==> config.mk <==
export PLATFORM = asap7
export DESIGN_NAME = ifetch_rv32i
export DESIGN_NICKNAME = d
export VERILOG_FILES = /design/src/rtl/ifetch_rv32i.sv
export SDC_FILE = /design/constraint.sdc
export NUM_CORES = 1
export LEC_CHECK = 0
export ABC_AREA = 1
export BUFFER_PORTS_ARGS = -buffer_cell BUFx2_ASAP7_75t_R
export CORE_MARGIN = 2.5
export CORE_UTILIZATION = 40
export CORNER = WC
export CTS_BUF_LIST = BUFx16f_ASAP7_75t_R
export DETAILED_ROUTE_END_ITERATION = 6
export GPL_TIMING_DRIVEN = 0
export PLACE_DENSITY = 0.66
export SKIP_LAST_GASP = 1
export SLEW_MARGIN = 25
export SYNTH_ARGS = -nofsm -noshare
export SYNTH_HDL_FRONTEND = slang
export SYNTH_SLANG_ARGS = --single-unit
==> constraint.sdc <==
# times in ps, capacitances in fF
create_clock -name clock -period 1430 [get_ports clock]
set_input_delay 71.5 -clock clock [delete_from_list [all_inputs] [get_ports clock]]
set_output_delay 71.5 -clock clock [all_outputs]
set_load 0.5 [all_outputs]
==> src/rtl/ifetch_rv32i.sv <==
// RV32I instruction fetch stage: credit-limited imem requests, in-order response FIFO,
// redirect flush with stale-response dropping. Optional macro: IFETCH_BYPASS_EN.
module ifetch_rv32i #(
  parameter logic [31:0] RESET_PC   = 32'h0000_0000,
  parameter int          FIFO_DEPTH = 2
) (
  input  logic        clock,
  input  logic        reset_n,
  input  logic        fetch_en,
  output logic        imem_req,
  output logic [31:0] imem_addr,
  input  logic        imem_gnt,
  input  logic        imem_rvalid,
  input  logic [31:0] imem_rdata,
  input  logic        redirect,
  input  logic [31:0] redirect_pc,
  output logic        id_valid,
  input  logic        id_ready,
  output logic [31:0] id_instr,
  output logic [31:0] id_pc,
  output logic [6:0]  id_opcode,
  output logic [2:0]  id_funct3,
  output logic [6:0]  id_funct7
);

  localparam int AW = $clog2(FIFO_DEPTH);
  localparam int CW = AW + 1;
  localparam logic [CW:0] DEPTH_W = (CW+1)'(FIFO_DEPTH);

  typedef enum logic [1:0] {
    IDLE  = 2'd0,
    RUN   = 2'd1,
    DRAIN = 2'd2
  } state_e;

  state_e          state_q, state_d;
  logic [31:0]     fetch_pc_q, fetch_pc_d;
  logic [31:0]     resp_pc_q, resp_pc_d;
  logic [CW-1:0]   out_q, out_d;
  logic [CW-1:0]   drop_q, drop_d;
  logic [CW-1:0]   cnt_q, cnt_d;
  logic [AW-1:0]   wptr_q, wptr_d;
  logic [AW-1:0]   rptr_q, rptr_d;
  logic [31:0]     fifo_pc_q [FIFO_DEPTH];
  logic [31:0]     fifo_pc_d [FIFO_DEPTH];
  logic [31:0]     fifo_instr_q [FIFO_DEPTH];
  logic [31:0]     fifo_instr_d [FIFO_DEPTH];

  logic            pop_s;
  logic            credit_s;
  logic            gnt_s;
  logic            accept_s;
  logic            drop_rv_s;
  logic            bypass_s;
  logic            push_s;
  logic [CW-1:0]   inflight_s;
  logic            unused_addr_lsb_s;

  assign unused_addr_lsb_s = ^redirect_pc[1:0];

  // Handshake and credit terms derived from the registered state.
  always_comb begin
    pop_s      = (cnt_q != '0) && id_ready;
    credit_s   = (({1'b0, out_q} + {1'b0, cnt_q} - (CW+1)'(pop_s)) < DEPTH_W);
    accept_s   = imem_rvalid && (drop_q == '0);
    drop_rv_s  = imem_rvalid && (drop_q != '0);
    inflight_s = drop_q + out_q - CW'(imem_rvalid);
`ifdef IFETCH_BYPASS_EN
    bypass_s   = (cnt_q == '0) && accept_s && !redirect;
`else
    bypass_s   = 1'b0;
`endif
    push_s     = accept_s && !redirect && !(bypass_s && id_ready);
  end

  assign imem_req  = (state_q == RUN) && !redirect && credit_s;
  assign gnt_s     = imem_req && imem_gnt;
  assign imem_addr = fetch_pc_q;

  // A bypassed response is presented directly; otherwise decode sees the FIFO head.
  assign id_valid  = (cnt_q != '0) || bypass_s;
  assign id_instr  = bypass_s ? imem_rdata : fifo_instr_q[rptr_q];
  assign id_pc     = bypass_s ? resp_pc_q  : fifo_pc_q[rptr_q];
  assign id_opcode = id_instr[6:0];
  assign id_funct3 = id_instr[14:12];
  assign id_funct7 = id_instr[31:25];

  // Next-state logic: redirect overrides all normal fetch/response/pop bookkeeping.
  always_comb begin
    state_d      = state_q;
    fetch_pc_d   = fetch_pc_q;
    resp_pc_d    = resp_pc_q;
    out_d        = out_q;
    drop_d       = drop_q;
    cnt_d        = cnt_q;
    wptr_d       = wptr_q;
    rptr_d       = rptr_q;
    fifo_pc_d    = fifo_pc_q;
    fifo_instr_d = fifo_instr_q;
    if (redirect) begin
      fetch_pc_d = {redirect_pc[31:2], 2'b00};
      resp_pc_d  = {redirect_pc[31:2], 2'b00};
      out_d      = '0;
      drop_d     = inflight_s;
      cnt_d      = '0;
      wptr_d     = '0;
      rptr_d     = '0;
      if (inflight_s != '0) begin
        state_d = DRAIN;
      end else if (fetch_en) begin
        state_d = RUN;
      end else begin
        state_d = IDLE;
      end
    end else begin
      if (gnt_s) begin
        fetch_pc_d = fetch_pc_q + 32'd4;
      end else begin
        fetch_pc_d = fetch_pc_q;
      end
      // resp_pc tracks the address of the oldest live in-flight request.
      if (accept_s) begin
        resp_pc_d = resp_pc_q + 32'd4;
      end else begin
        resp_pc_d = resp_pc_q;
      end
      out_d  = out_q + CW'(gnt_s) - CW'(accept_s);
      drop_d = drop_q - CW'(drop_rv_s);
      if (push_s) begin
        fifo_pc_d[wptr_q]    = resp_pc_q;
        fifo_instr_d[wptr_q] = imem_rdata;
        wptr_d               = wptr_q + AW'(1);
      end else begin
        wptr_d = wptr_q;
      end
      if (pop_s) begin
        rptr_d = rptr_q + AW'(1);
      end else begin
        rptr_d = rptr_q;
      end
      cnt_d = cnt_q + CW'(push_s) - CW'(pop_s);
      case (state_q)
        IDLE:    state_d = fetch_en ? RUN : IDLE;
        RUN:     state_d = fetch_en ? RUN : IDLE;
        DRAIN: begin
          if (drop_d == '0) begin
            state_d = fetch_en ? RUN : IDLE;
          end else begin
            state_d = DRAIN;
          end
        end
        default: state_d = IDLE;
      endcase
    end
  end

  // State registers with asynchronous active-low reset.
  always_ff @(posedge clock or negedge reset_n) begin
    if (!reset_n) begin
      state_q    <= IDLE;
      fetch_pc_q <= RESET_PC;
      resp_pc_q  <= RESET_PC;
      out_q      <= '0;
      drop_q     <= '0;
      cnt_q      <= '0;
      wptr_q     <= '0;
      rptr_q     <= '0;
      for (int i = 0; i < FIFO_DEPTH; i++) begin
        fifo_pc_q[i]    <= 32'h0000_0000;
        fifo_instr_q[i] <= 32'h0000_0000;
      end
    end else begin
      state_q      <= state_d;
      fetch_pc_q   <= fetch_pc_d;
      resp_pc_q    <= resp_pc_d;
      out_q        <= out_d;
      drop_q       <= drop_d;
      cnt_q        <= cnt_d;
      wptr_q       <= wptr_d;
      rptr_q       <= rptr_d;
      fifo_pc_q    <= fifo_pc_d;
      fifo_instr_q <= fifo_instr_d;
    end
  end

endmodule

# Yosys cells after proc, flatten, opt, wreduce, memory -nomap -nowiden
# Cells that the tools add are included.
# op_classes
n_addsub	13
mul	0
n_div	0
order_cmp	4
eq_ne	2
shifts	0
mux	26
bitwise_logic	3
reduce_logical	21
# op_table
cell	count
$mux 32	11
$bwmux 64	2
$add 32x3->32 const B	2
$demux 32 s1	1
$reduce_bool 2->1	7
$mux 2	6
$logic_and 1x1->1	8
$sub 2x1->2	4
$logic_not 2->1	3
$mux 1	5
$add 2x1->2	2
$ge 2x2->1 const B	2
$not 1->2	2
$pmux 2 s2	1
$add 2x2->3	1
$lt 3x2->1 const B	1
$sub 3x1->3	1
$add 1x1->1 const B	2
$add 2x2->2	1
$eq 2x1->1 const B	1
$eq 2x2->1 const B	1
$lt 2x1->1 const B	1
$reduce_and 2->1	1
$reduce_or 2->1	1
2 further kinds	2
# totals
regBits	202
latchBits	0
ramBits	0
romBits	0
out_inout_bits	115
word_cells	81
n_memories	0

# Depth between registers and ports, before layout
# Gate-level depths: netlist (run 1).
# depth
word_depth	9
mapped_depth	11
mapped_depth_nobuf	10

# Worst setup path before layout (run 1)
# Ideal clock, no wire load.
# synth_timing
path_kind	reg-to-reg
startpoint	register fetch_pc_q[2], in the netlist imem_addr[2]
endpoint	register fetch_pc_q[21], in the netlist imem_addr[21]
setup_ps	39.0
t_arrival_ps	491.1
required_time_ps	1391.0
path_slack_ps	900.0
stages_incl_launch_ff	11
path_buffers	0
path_cell_list	DFFASRHQNx1 > NOR2x1 > NAND2x1 > NOR2x1 > AND2x2 > NAND2x1 > NOR2x1 > AND2x2 > XOR2x2 > NAND2x1 > NAND3x1
# synth_between
elab_chain_len	3
# synth_rtl
item	line	rtl
from (decl)	37	logic [31:0] fetch_pc_q, fetch_pc_d;
from (signal assigned)	174	fetch_pc_q <= fetch_pc_d;
$add 32x3->32	117	fetch_pc_d = fetch_pc_q + 32'd4;
$mux 32	116	if (gnt_s) begin
$mux 32	100	if (redirect) begin
# No other way between the ends. The select of a mux whose other input is x is not followed.
# A chain may end at the register's enable or synchronous reset.

# Worst setup path after layout (run 1)
# layout_timing
startpoint	register rptr_q
endpoint	output port id_instr[25]
# layout_between
elab_chain_len	4
# layout_rtl
item	line	rtl
from (decl)	43	logic [AW-1:0] rptr_q, rptr_d;
from (signal assigned)	180	rptr_q <= rptr_d;
$not 1->2 (not written as such)	82	assign id_instr = bypass_s ? imem_rdata : fifo_instr_q[rptr_q];
$mux 32 (not written as such) (3 in a row)	82	
to (decl)	19	output logic [31:0] id_instr,
# No other way between the ends. The select of a mux whose other input is x is not followed.

==> results of run 1 <==
[cells by family after synthesis]
family / Yosys count / synth area share, %
flops: 194 / 46.2
xor+xnor: 29 / 2.92
simple gates: 413 / 23.4
compound gates: 332 / 21.0
other cells: 2 / 0.0550
buf+inv: 168 / 6.35
[metrics by stage]
stage	instance area [sq um]	utilization, %	setup slack, ps	hold slack (ps)
floorplan	168	-	900	43.3
CTS	193	49.2	814	7.06
detailed placement	186	47.6	850	91.9
global placement	185	47.2	726	100
global route	193	49.2	802	8.28
finish	193	49.2	831	10.1
[where the power goes]
group          leakage, nW  switching [mW]  internal (mW)
sequential             465          0.0404          0.192
clock                  134          0.0505         0.0663
combinational         1180           0.108          0.136
[sequential cells by signal (all words and copies together), names as in the netlist]
signal	count
resp_pc_q	30
state_q	2
imem_addr	30
drop_q	2
wptr_q	1
out_q	2
rptr_q	1
fifo_instr_q	64
cnt_q	2
fifo_pc_q	60
[path summary, 6_finish.rpt]
check                        startpoint                to  depth (start not counted)
max in group asynchronous       reset_n          out_q[0]                          4
min                            fetch_en        state_q[0]                          2
min in group asynchronous       reset_n  fifo_instr_q[25]                          2
max                              rptr_q      id_instr[25]                          6
max reg2reg                imem_addr[2]     imem_addr[21]                         10
min reg2reg                  state_q[1]        state_q[1]                          2
[layer usage]
layer | global-route usage (%) | share of wire (%)
M7 | 0 | 0
M6 | 0 | 0
M5 | 2.18 | 3.8
M4 | 4.20 | 14
M3 | 14.1 | 45
M2 | 17.3 | 37
[layout make-up]
class | instances | area [sq um] | share of cell area (%)
repair buffers | 182 | 14.5 | 7.50
clock inverters | 14 | 0.962 | 0.499
flip-flops and latches | 194 | 73.5 | 38.1
clock buffers | 17 | 5.45 | 2.83
inverters | 85 | 3.78 | 1.96
tie cells | 198 | 8.66 | 4.49
plain buffers | 83 | 6.33 | 3.28
multi-input cells | 774 | 75.4 | 39.1
well taps | 146 | 4.26 | 2.21
[cells in the mapped netlist (2+ instances only)]
library cell	n	area, sq um
AND3x1	32	2.80
AOI22x1	2	0.292
NAND2x1	50	4.37
DFFASRHQNx1	194	73.5
OR4x1	2	0.204
XOR2x2	28	4.49
INVx1	82	3.59
NOR2x1	184	16.1
OR2x2	2	0.175
OAI21x1	39	4.55
NAND2x2	2	0.292
OA21x2	16	1.63
BUFx2	80	5.83
AO221x1	6	0.875
AO21x1	183	16.0
AOI21x1	83	9.68
OR3x1	12	1.05
AND2x2	109	9.54
AND4x1	9	0.919
NAND3x1	8	1.28
INVx2	2	0.117
==> summary.md, run 1 <==
| Metric | Value |
|---|---|
| Status | `finished clean` |
| R2r setup slk | `around 840 ps` |
| Syn_area_per_cell | `roughly 0.14 sq um` |
| GP Congestion | `roughly 0.54` |
| Root buffer cell | `BUFx16f` |
| Layout cell share with drive strength beyond 1 | `between 20% and 30%` |
| Worst slew margin | `about 50%` |
| 1st-iter DRT viols | `~160` |
| Crit Path Class | `flip-flop to output port` |
| Htree depth | `4` |
| Cell Pwr Density | `roughly 3000 nW/um^2` |
| Initial Util | `40.6%` |
| Synth Warn # | `1` |
| Clock Path Buffers | `2` |
| Final Hold Viols | `0` |
| Worst path slowest cell | `BUFx2` |
| Gr usage total | `under 10%` |
| Cell mode on critical path | `BUFx2` |
| Top_reg_cell synth | `DFFASRHQNx1` |
| Crit-path max cell delay | `around 100 ps` |
| Pins Over Slew Limit | `0` |
| Setup Fix Bufs, Post-CTS | `0` |
| Rows | `73` |
| RSZ-0062 raised after global routing | `no` |
| Worst-Skew Late Latency | `~86 ps` |
| Die area | `slightly above 600 sq um` |
| Port Buffers | `178` |
| Grt ovf | `0` |
| Most common cell after layout, fill and taps aside | `BUFx2` |
| Largest delay share family, worst path | `buffers and inverters` |
| CP Max Fanout | `10` |
| Hold buffers post-CTS | `1` |
| Final nets | `1606` |
| Core Region | `392 sq um` |
| Antenna-violating nets left | `0` |
| Mapped Cells | `between 1000 and 1500` |
| Average wire per standard cell | `2.38 um` |
| Critical Path, Cell by Cell | `BUFx2 -> INVx1 -> BUFx2 -> AOI21x1 -> BUFx2 -> BUFx2` |
| Hold Crit Class | `input port to flip-flop` |
| Setup crit end kind | `output port` |
| Bufs and invs on worst path | `5` |
| Async set-reset flop share out of synthesis | `100%` |
| Seq/Total Area, Yosys | `46.2%` |
| CP required | `~1400 ps` |
| Synth Cell Area | `159 sq um` |
| Final Setup Violations | `0` |
| Setup total negative slack | `0 ps` |
| Pin slew with the least headroom to its limit | `about 160 ps` |
| Fmax | `between 1.5 and 2 GHz` |
| Largest net degree at the start of global routing | `56` |
| Vias in the first global route | `around 10000` |
| Peak VDD IR | `roughly 0.0012 V` |
| M2 Routed Length | `between 1000 and 1500 um` |
| Detailed Routing Iterations Pass 1 | `4` |
| Leak pwr | `~1800 nW` |
| Finished Layout Cells | `~1700` |
| First-pass GRT wire length | `5970 um` |
| Final wirelength | `between 4000 and 5000 um` |
| CTS tree | `built` |
| Placed cell count | `1661` |
| Clk slew on worst S/H paths | `between 15 and 20 ps` |
| Vias per cell | `just under 7` |
| Fin Clk Skew | `7.73 ps` |
| # diodes | `0` |
| Area added between synthesis and finish | `21.2%` |
| Fillers | `2041` |
| Maxcap violations | `0` |
| CTS sink cnt | `194` |
| Cts bufs inserted | `17` |
| Period utilization | `41.9%` |
| Commonest cells after routing, fill and taps aside | `BUFx2 (258), DFFASRHQNx1 (194), TIEHIx1 (194)` |
| Fin crit period | `around 600 ps` |
| Cts repair resizes | `0` |
| Routed M4 length | `approximately 580 um` |
| DR WL M3 | `about 1800 um` |
| Die W | `24.9 um` |
| Die height | `around 25 um` |
| Startpoint Class | `flip-flop` |
| IO Count | `186` |
| Hpwl dp | `around 3100 um` |
| Synth Register Bits | `a little under 200` |
| CP arrival | `between 500 and 600 ps` |
| Number of remaining DRC errors | `0` |
| Post-synth cell types | `34` |
| Via Count | `approximately 11000` |
| Pwr Total | `between 0.5 and 0.6 mW` |
Note: power is estimated with default switching activity, not from simulation.
==> run 2: changes to the inputs <==
- PLACE_DENSITY: 0.66 -> 0.68
- clock period: 1430 -> 550 ps (I/O delays scaled with it)
==> summary.md, run 2 (synthesis gave the netlist of run 1 again) <==
| Metric | Value |
|---|---|
| Flop pwr share | `about two fifths` |
| Leak pwr | `~1800 nW` |
| CP arrival | `578 ps` |
| Largest net degree at the start of global routing | `57` |
| Multi-input logic area | `approximately 76 sq um` |
| Average wire per standard cell | `2.29 um` |
| Logic gate share of total power | `41.3%` |
| GP Congestion | `between 0.5 and 0.6` |
| Vias in the first global route | `approximately 11000` |
| Largest delay share family, worst path | `simple AND/OR/NAND/NOR gates` |
| CP Max Fanout | `7` |
| Worst path slowest cell | `DFFASRHQNx1` |
| Final Setup Violations | `0` |
| Final wirelength | `just over 4000 um` |
| Final nets | `between 1500 and 2000` |
| CTS tree | `built` |
| Setup crit end kind | `flip-flop` |
| Layout cell share with drive strength beyond 1 | `32.7%` |
| Vias per cell | `~6.7` |
| Failing checks | `hold timing` |
| Clock Power Share | `between 10% and 20%` |
| # diodes | `0` |
| RSZ-0062 raised after global routing | `no` |
| Die area | `622 sq um` |
| Root buffer cell | `BUFx16f` |
| Via Count | `11773` |
| Status | `finished with violations` |
| Commonest cells after routing, fill and taps aside | `BUFx2 (324), DFFASRHQNx1 (194), TIEHIx1 (194)` |
| Htree depth | `4` |
| Grt ovf | `0` |
| Hpwl dp | `about 3100 um` |
| Detailed Routing Iterations Pass 1 | `4` |
| Crit-path max cell delay | `110 ps` |
| Period utilization | `approximately 96%` |
| Maxcap violations | `0` |
| Final Hold Viols | `1` |
| Area added between synthesis and finish | `24.7%` |
| Clock Path Buffers | `2` |
| Port Buffers | `178` |
| CTS sink cnt | `just under 200` |
| Cell Int Power | `approximately 1.0 mW` |
| Most flop-heavy register | `fifo_instr_q` |
| CP required | `598 ps` |
| Worst slew margin | `32.2%` |
| Core Region | `~390 sq um` |
| R2r worst-path depth | `10` |
| Antenna-violating nets left | `0` |
| First-pass GRT wire length | `6090 um` |
| Final hold slack | `-0.461 ps` |
| Reg-to-Reg End | `imem_addr[21]` |
| Die W | `roughly 25 um` |
| Fin Clk Skew | `~8.4 ps` |
| Pin slew with the least headroom to its limit | `217 ps` |
| Number of flip-flops in the largest register | `between 60 and 70` |
| Sw frac | `~34%` |
| Crit Path Class | `flip-flop to flip-flop` |
| Number of remaining DRC errors | `0` |
| Finished Layout Cells | `1760` |
| Net Switching | `roughly 0.53 mW` |
| Cts bufs inserted | `17` |
| Hold Crit Class | `input port to asynchronous set/reset pin` |
| Die height | `24.9 um` |
| R2r setup slk | `approximately 20 ps` |
| Rows | `73` |
| Bufs and invs on worst path | `0` |
| Placed cell count | `between 1500 and 2000` |
| IO Count | `between 150 and 200` |
| Initial Util | `between 40% and 50%` |
| Gr usage total | `about 7.8%` |
| R2R Path Start | `imem_addr[3]` |
| Top flop regs | `fifo_instr_q (64), fifo_pc_q (60)` |
| Fillers | `2087` |
| Pins Over Slew Limit | `0` |
| Register Area | `about 74 sq um` |
| Critical Path, Cell by Cell | `NOR2x1 -> NAND2x1 -> NOR2x1 -> AND2x2 -> NAND2x2 -> NOR2x2 -> AND2x2 -> XOR2x2 -> NAND2x1 -> NAND3x1` |
| Startpoint Class | `flip-flop` |
| Fmax | `around 1.9 GHz` |
| Clk slew on worst S/H paths | `about 19 ps` |
| Peak VDD IR | `about 0.0029 V` |
| Worst-Skew Late Latency | `roughly 86 ps` |
| Most common cell after layout, fill and taps aside | `BUFx2` |
| Fin crit period | `530 ps` |
| 1st-iter DRT viols | `around 190` |
| Cell Pwr Density | `roughly 8000 nW/um^2` |
run 2: worst max path at each step:
stage	from	to	slack, ps	cells past startpoint
2_1_floorplan	imem_addr[2]	imem_addr[21]	20	10
3_3_place_gp	reset_n	fifo_instr_q[26]	-119	1
3_5_place_dp	imem_addr[2]	imem_addr[21]	-37	10
4_1_cts	imem_addr[2]	imem_addr[21]	6	10
5_1_grt	imem_addr[3]	imem_addr[21]	4	10
6_report	imem_addr[3]	imem_addr[21]	20	10
run 2: power by group through the flow:
stage | clock network (mW) | registers [mW] | logic, mW
final | 0.311 | 0.606 | 0.646
after CTS | 0.313 | 0.606 | 0.654
after global routing | 0.323 | 0.615 | 0.690
after floorplan | 0 | 0.599 | 0.472
after global placement | 0 | 0.610 | 0.637
after detailed placement | 0 | 0.611 | 0.645
run 2: layout make-up:
| cell class | instances | area share, % |
|---|---|---|
| clock inverter | 15 | 0.794 |
| timing repair buffer | 249 | 9.75 |
| inverter | 85 | 1.91 |
| sequential | 194 | 37.1 |
| buffer | 82 | 3.15 |
| clock buffer | 17 | 2.75 |
| tap | 146 | 2.15 |
| multi-input combinational | 774 | 38.1 |
| tie | 198 | 4.36 |
run 2: tightest hold or removal path, cell delays in order:
cell    delay (ps)
BUFx2           20
BUFx8           33
BUFx24          40
run 2: routing by layer:
metal / share of wire [%] / GRT usage, % / wire length, um
M7: 0 / 0 / 0
M6: 0 / 0 / 0
M5: 2.8 / 1.60 / 115
M4: 14 / 3.75 / 564
M3: 46 / 14.7 / 1840
M2: 37 / 18.1 / 1510
run 2: through the flow:
stage	TNS, ps	setup slack [ps]	utilization, %	cell area (sq um)	power (mW)
floorplan	0	20.0	-	168	1.07
global placement	-19174	-119	47.2	185	1.25
detailed placement	-109	-36.8	47.6	186	1.26
CTS	0	5.88	50.6	198	1.57
global route	0	4.32	50.7	198	1.63
finish	0	19.6	50.7	198	1.56
run 2: repair_timing:
action / CTS / global route
hold buffers: 61 / 0
endpoints found under the hold margin: 107 / 0
gates resized for setup: 3 / 0
pin swaps: 0 / 1
endpoints found under the setup margin: 37 / 2
setup buffers: 2 / 5
==> run 3: changes to the inputs <==
- PLACE_DENSITY: 0.68 -> 0.66
- clock period: 550 -> 520 ps (I/O delays scaled with it)
==> summary.md, run 3 (synthesis gave the netlist of run 1 again) <==
| Metric | Value |
|---|---|
| Status | `finished clean` |
| Worst slew margin | `a little under three fifths` |
| Hold Crit Class | `input port to flip-flop` |
| Worst-case hold path end point | `fifo_instr_q[57]` |
| Antenna-violating nets left | `0` |
| Final nets | `roughly 1700` |
| Largest net degree at the start of global routing | `55` |
| Cell Pwr Density | `8260 nW/um^2` |
| R2r worst-path depth | `7` |
| Fin Clk Skew | `between 9 and 10 ps` |
| Number of remaining DRC errors | `0` |
| Crit-path max cell delay | `roughly 110 ps` |
| Die area | `around 620 sq um` |
| Pwr Total | `roughly 1.7 mW` |
| Grt ovf | `0` |
| GP Congestion | `about 0.55` |
| Critical Path, Cell by Cell | `AND3x1 -> BUFx2 -> AND3x1 -> BUFx2 -> BUFx2 -> NOR2x1 -> AO21x1` |
| RSZ-0062 raised after global routing | `yes` |
| Clock Path Buffers | `2` |
| IO Count | `around 190` |
| Area added between synthesis and finish | `26.1%` |
| Most common cell after layout, fill and taps aside | `BUFx2` |
| CTS sink cnt | `194` |
| CP Max Fanout | `17` |
| Clk slew on worst S/H paths | `between 15 and 20 ps` |
| Hold Startpoint | `imem_rdata[25]` |
| 1st-iter DRT viols | `approximately 250` |
| Fillers | `2043` |
| Setup crit end kind | `flip-flop` |
| Final wirelength | `between 4000 and 5000 um` |
| Hpwl dp | `between 3000 and 4000 um` |
| Commonest cells after routing, fill and taps aside | `BUFx2 (334), DFFASRHQNx1 (194), TIEHIx1 (194)` |
| Top flop regs | `fifo_instr_q (64), fifo_pc_q (60)` |
| Vias per cell | `6.70` |
| M2 Routed Length | `1520 um` |
| DR WL M3 | `roughly 1800 um` |
| Gr usage total | `between 7 and 8%` |
| Final worst slack | `about 13 ps` |
| Worst-Skew Late Latency | `87 ps` |
| R2R Path Start | `drop_q[1]` |
| Final Hold Viols | `0` |
| Root buffer cell | `BUFx16f` |
| Setup slack at placement | `-50.3 ps` |
| Cell mode on critical path | `BUFx2` |
| # diodes | `0` |
| Layout cell share with drive strength beyond 1 | `between 30% and 40%` |
| Reg-to-Reg End | `fifo_instr_q[42]` |
| Pin slew with the least headroom to its limit | `roughly 140 ps` |
| Period utilization | `~98%` |
| CP arrival | `around 580 ps` |
| First-pass GRT wire length | `6100 um` |
| Number of flip-flops in the largest register | `64` |
| Final Setup Violations | `0` |
| Worst path slowest cell | `DFFASRHQNx1` |
| Worst Hold Depth | `3` |
| Initial Util | `between 40% and 50%` |
| Die height | `between 20 and 25 um` |
| Port Buffers | `178` |
| Rows | `73` |
| CTS tree | `built` |
| Most flop-heavy register | `fifo_instr_q` |
| Crit Path Class | `flip-flop to flip-flop` |
| Peak VDD IR | `~0.004 V` |
| CP required | `a little under 600 ps` |
| Core Region | `392 sq um` |
| Via Count | `~12000` |
| Startpoint Class | `flip-flop` |
| Setup total negative slack | `0 ps` |
| R2r setup slk | `between 10 and 15 ps` |
| Fmax | `1.97 GHz` |
| Htree depth | `4` |
| Detailed Routing Iterations Pass 1 | `4` |
| Routed M4 length | `about 570 um` |
| Average wire per standard cell | `~2.3 um` |
| Fin crit period | `between 500 and 600 ps` |
| Pins Over Slew Limit | `0` |
| Cts bufs inserted | `17` |
| Leak pwr | `approximately 1900 nW` |
| Die W | `about 25 um` |
| Maxcap violations | `0` |
| Vias in the first global route | `~11000` |
-- run 3: cell types whose count changed in the layout (fill, tap and decap cells not counted) --
cell	before	now
INVx8	0	1
BUFx2	324	334
AND3x1	32	30
INVx4	4	0
BUFx6f	1	2
BUFx3	1	11
BUFx16f	17	18
INVx3	2	4
INVx1	84	85
AND3x2	0	2
BUFx4f	0	1
-- run 3: routing by layer --
layer / vias to the layer above / track usage [%]
M1: 4457 / -
M2: 6643 / 18.3
M3: 766 / 14.6
M4: 87 / 3.52
M5: 2 / 1.59
M6: 0 / 0
M7: - / 0
-- run 3: what timing repair did --
item	4_1_cts	5_1_grt
pin swaps	2	5
endpoints found under the setup margin	146	89
hold buffers	67	2
resized for setup	5	11
setup buffers	5	17
hold endpoints to repair	199	2
-- run 3: cell type report --
cell class / instances / area, sq um / area share, %
clock buffer: 17 / 5.45 / 2.72
tie: 198 / 8.66 / 4.32
clock inverter: 15 / 1.56 / 0.778
inverter: 85 / 3.79 / 1.89
sequential: 194 / 73.5 / 36.7
timing repair buffer: 273 / 21.4 / 10.7
tap: 146 / 4.26 / 2.12
buffer: 81 / 6.37 / 3.18
multi-input combinational: 774 / 75.6 / 37.7
-- run 3: worst max-delay path by stage --
stage | start | endpoint | slack, ps | depth (start not counted)
6_report | drop_q[1] | fifo_instr_q[42] | 13 | 7
3_5_place_dp | cnt_q[1] | imem_addr[24] | -50 | 10
3_3_place_gp | reset_n | imem_addr[25] | -149 | 1
2_1_floorplan | imem_addr[2] | imem_addr[21] | 1 | 10
4_1_cts | imem_addr[2] | imem_addr[21] | -21 | 10
5_1_grt | drop_q[1] | fifo_pc_q[37] | -6 | 7
-- run 3: metrics by stage --
stage	area, sq um	hold WS [ps]	instances	util, %
2_1_floorplan	168	-2.25	1334	-
3_3_place_gp	185	54.7	1658	47.2
3_5_place_dp	187	28.9	1662	47.7
4_1_cts	199	0.00702	1764	50.8
5_1_grt	201	0.825	1783	51.2
6_report	201	2.74	1783	51.2
-- run 3: worst max-delay path: cells and delay by family, from the launching register on --
family          cells  cell delay [ps]
compound gates      1               38
flops               1              110
simple gates        3              123
buf+inv             3              210
-- run 3: report_power, final --
part / leakage [nW] / switching (mW) / internal [mW]
registers: 465 / 0.110 / 0.529
logic: 1290 / 0.304 / 0.386
clock network: 137 / 0.144 / 0.185
total: 1890 / 0.557 / 1.10
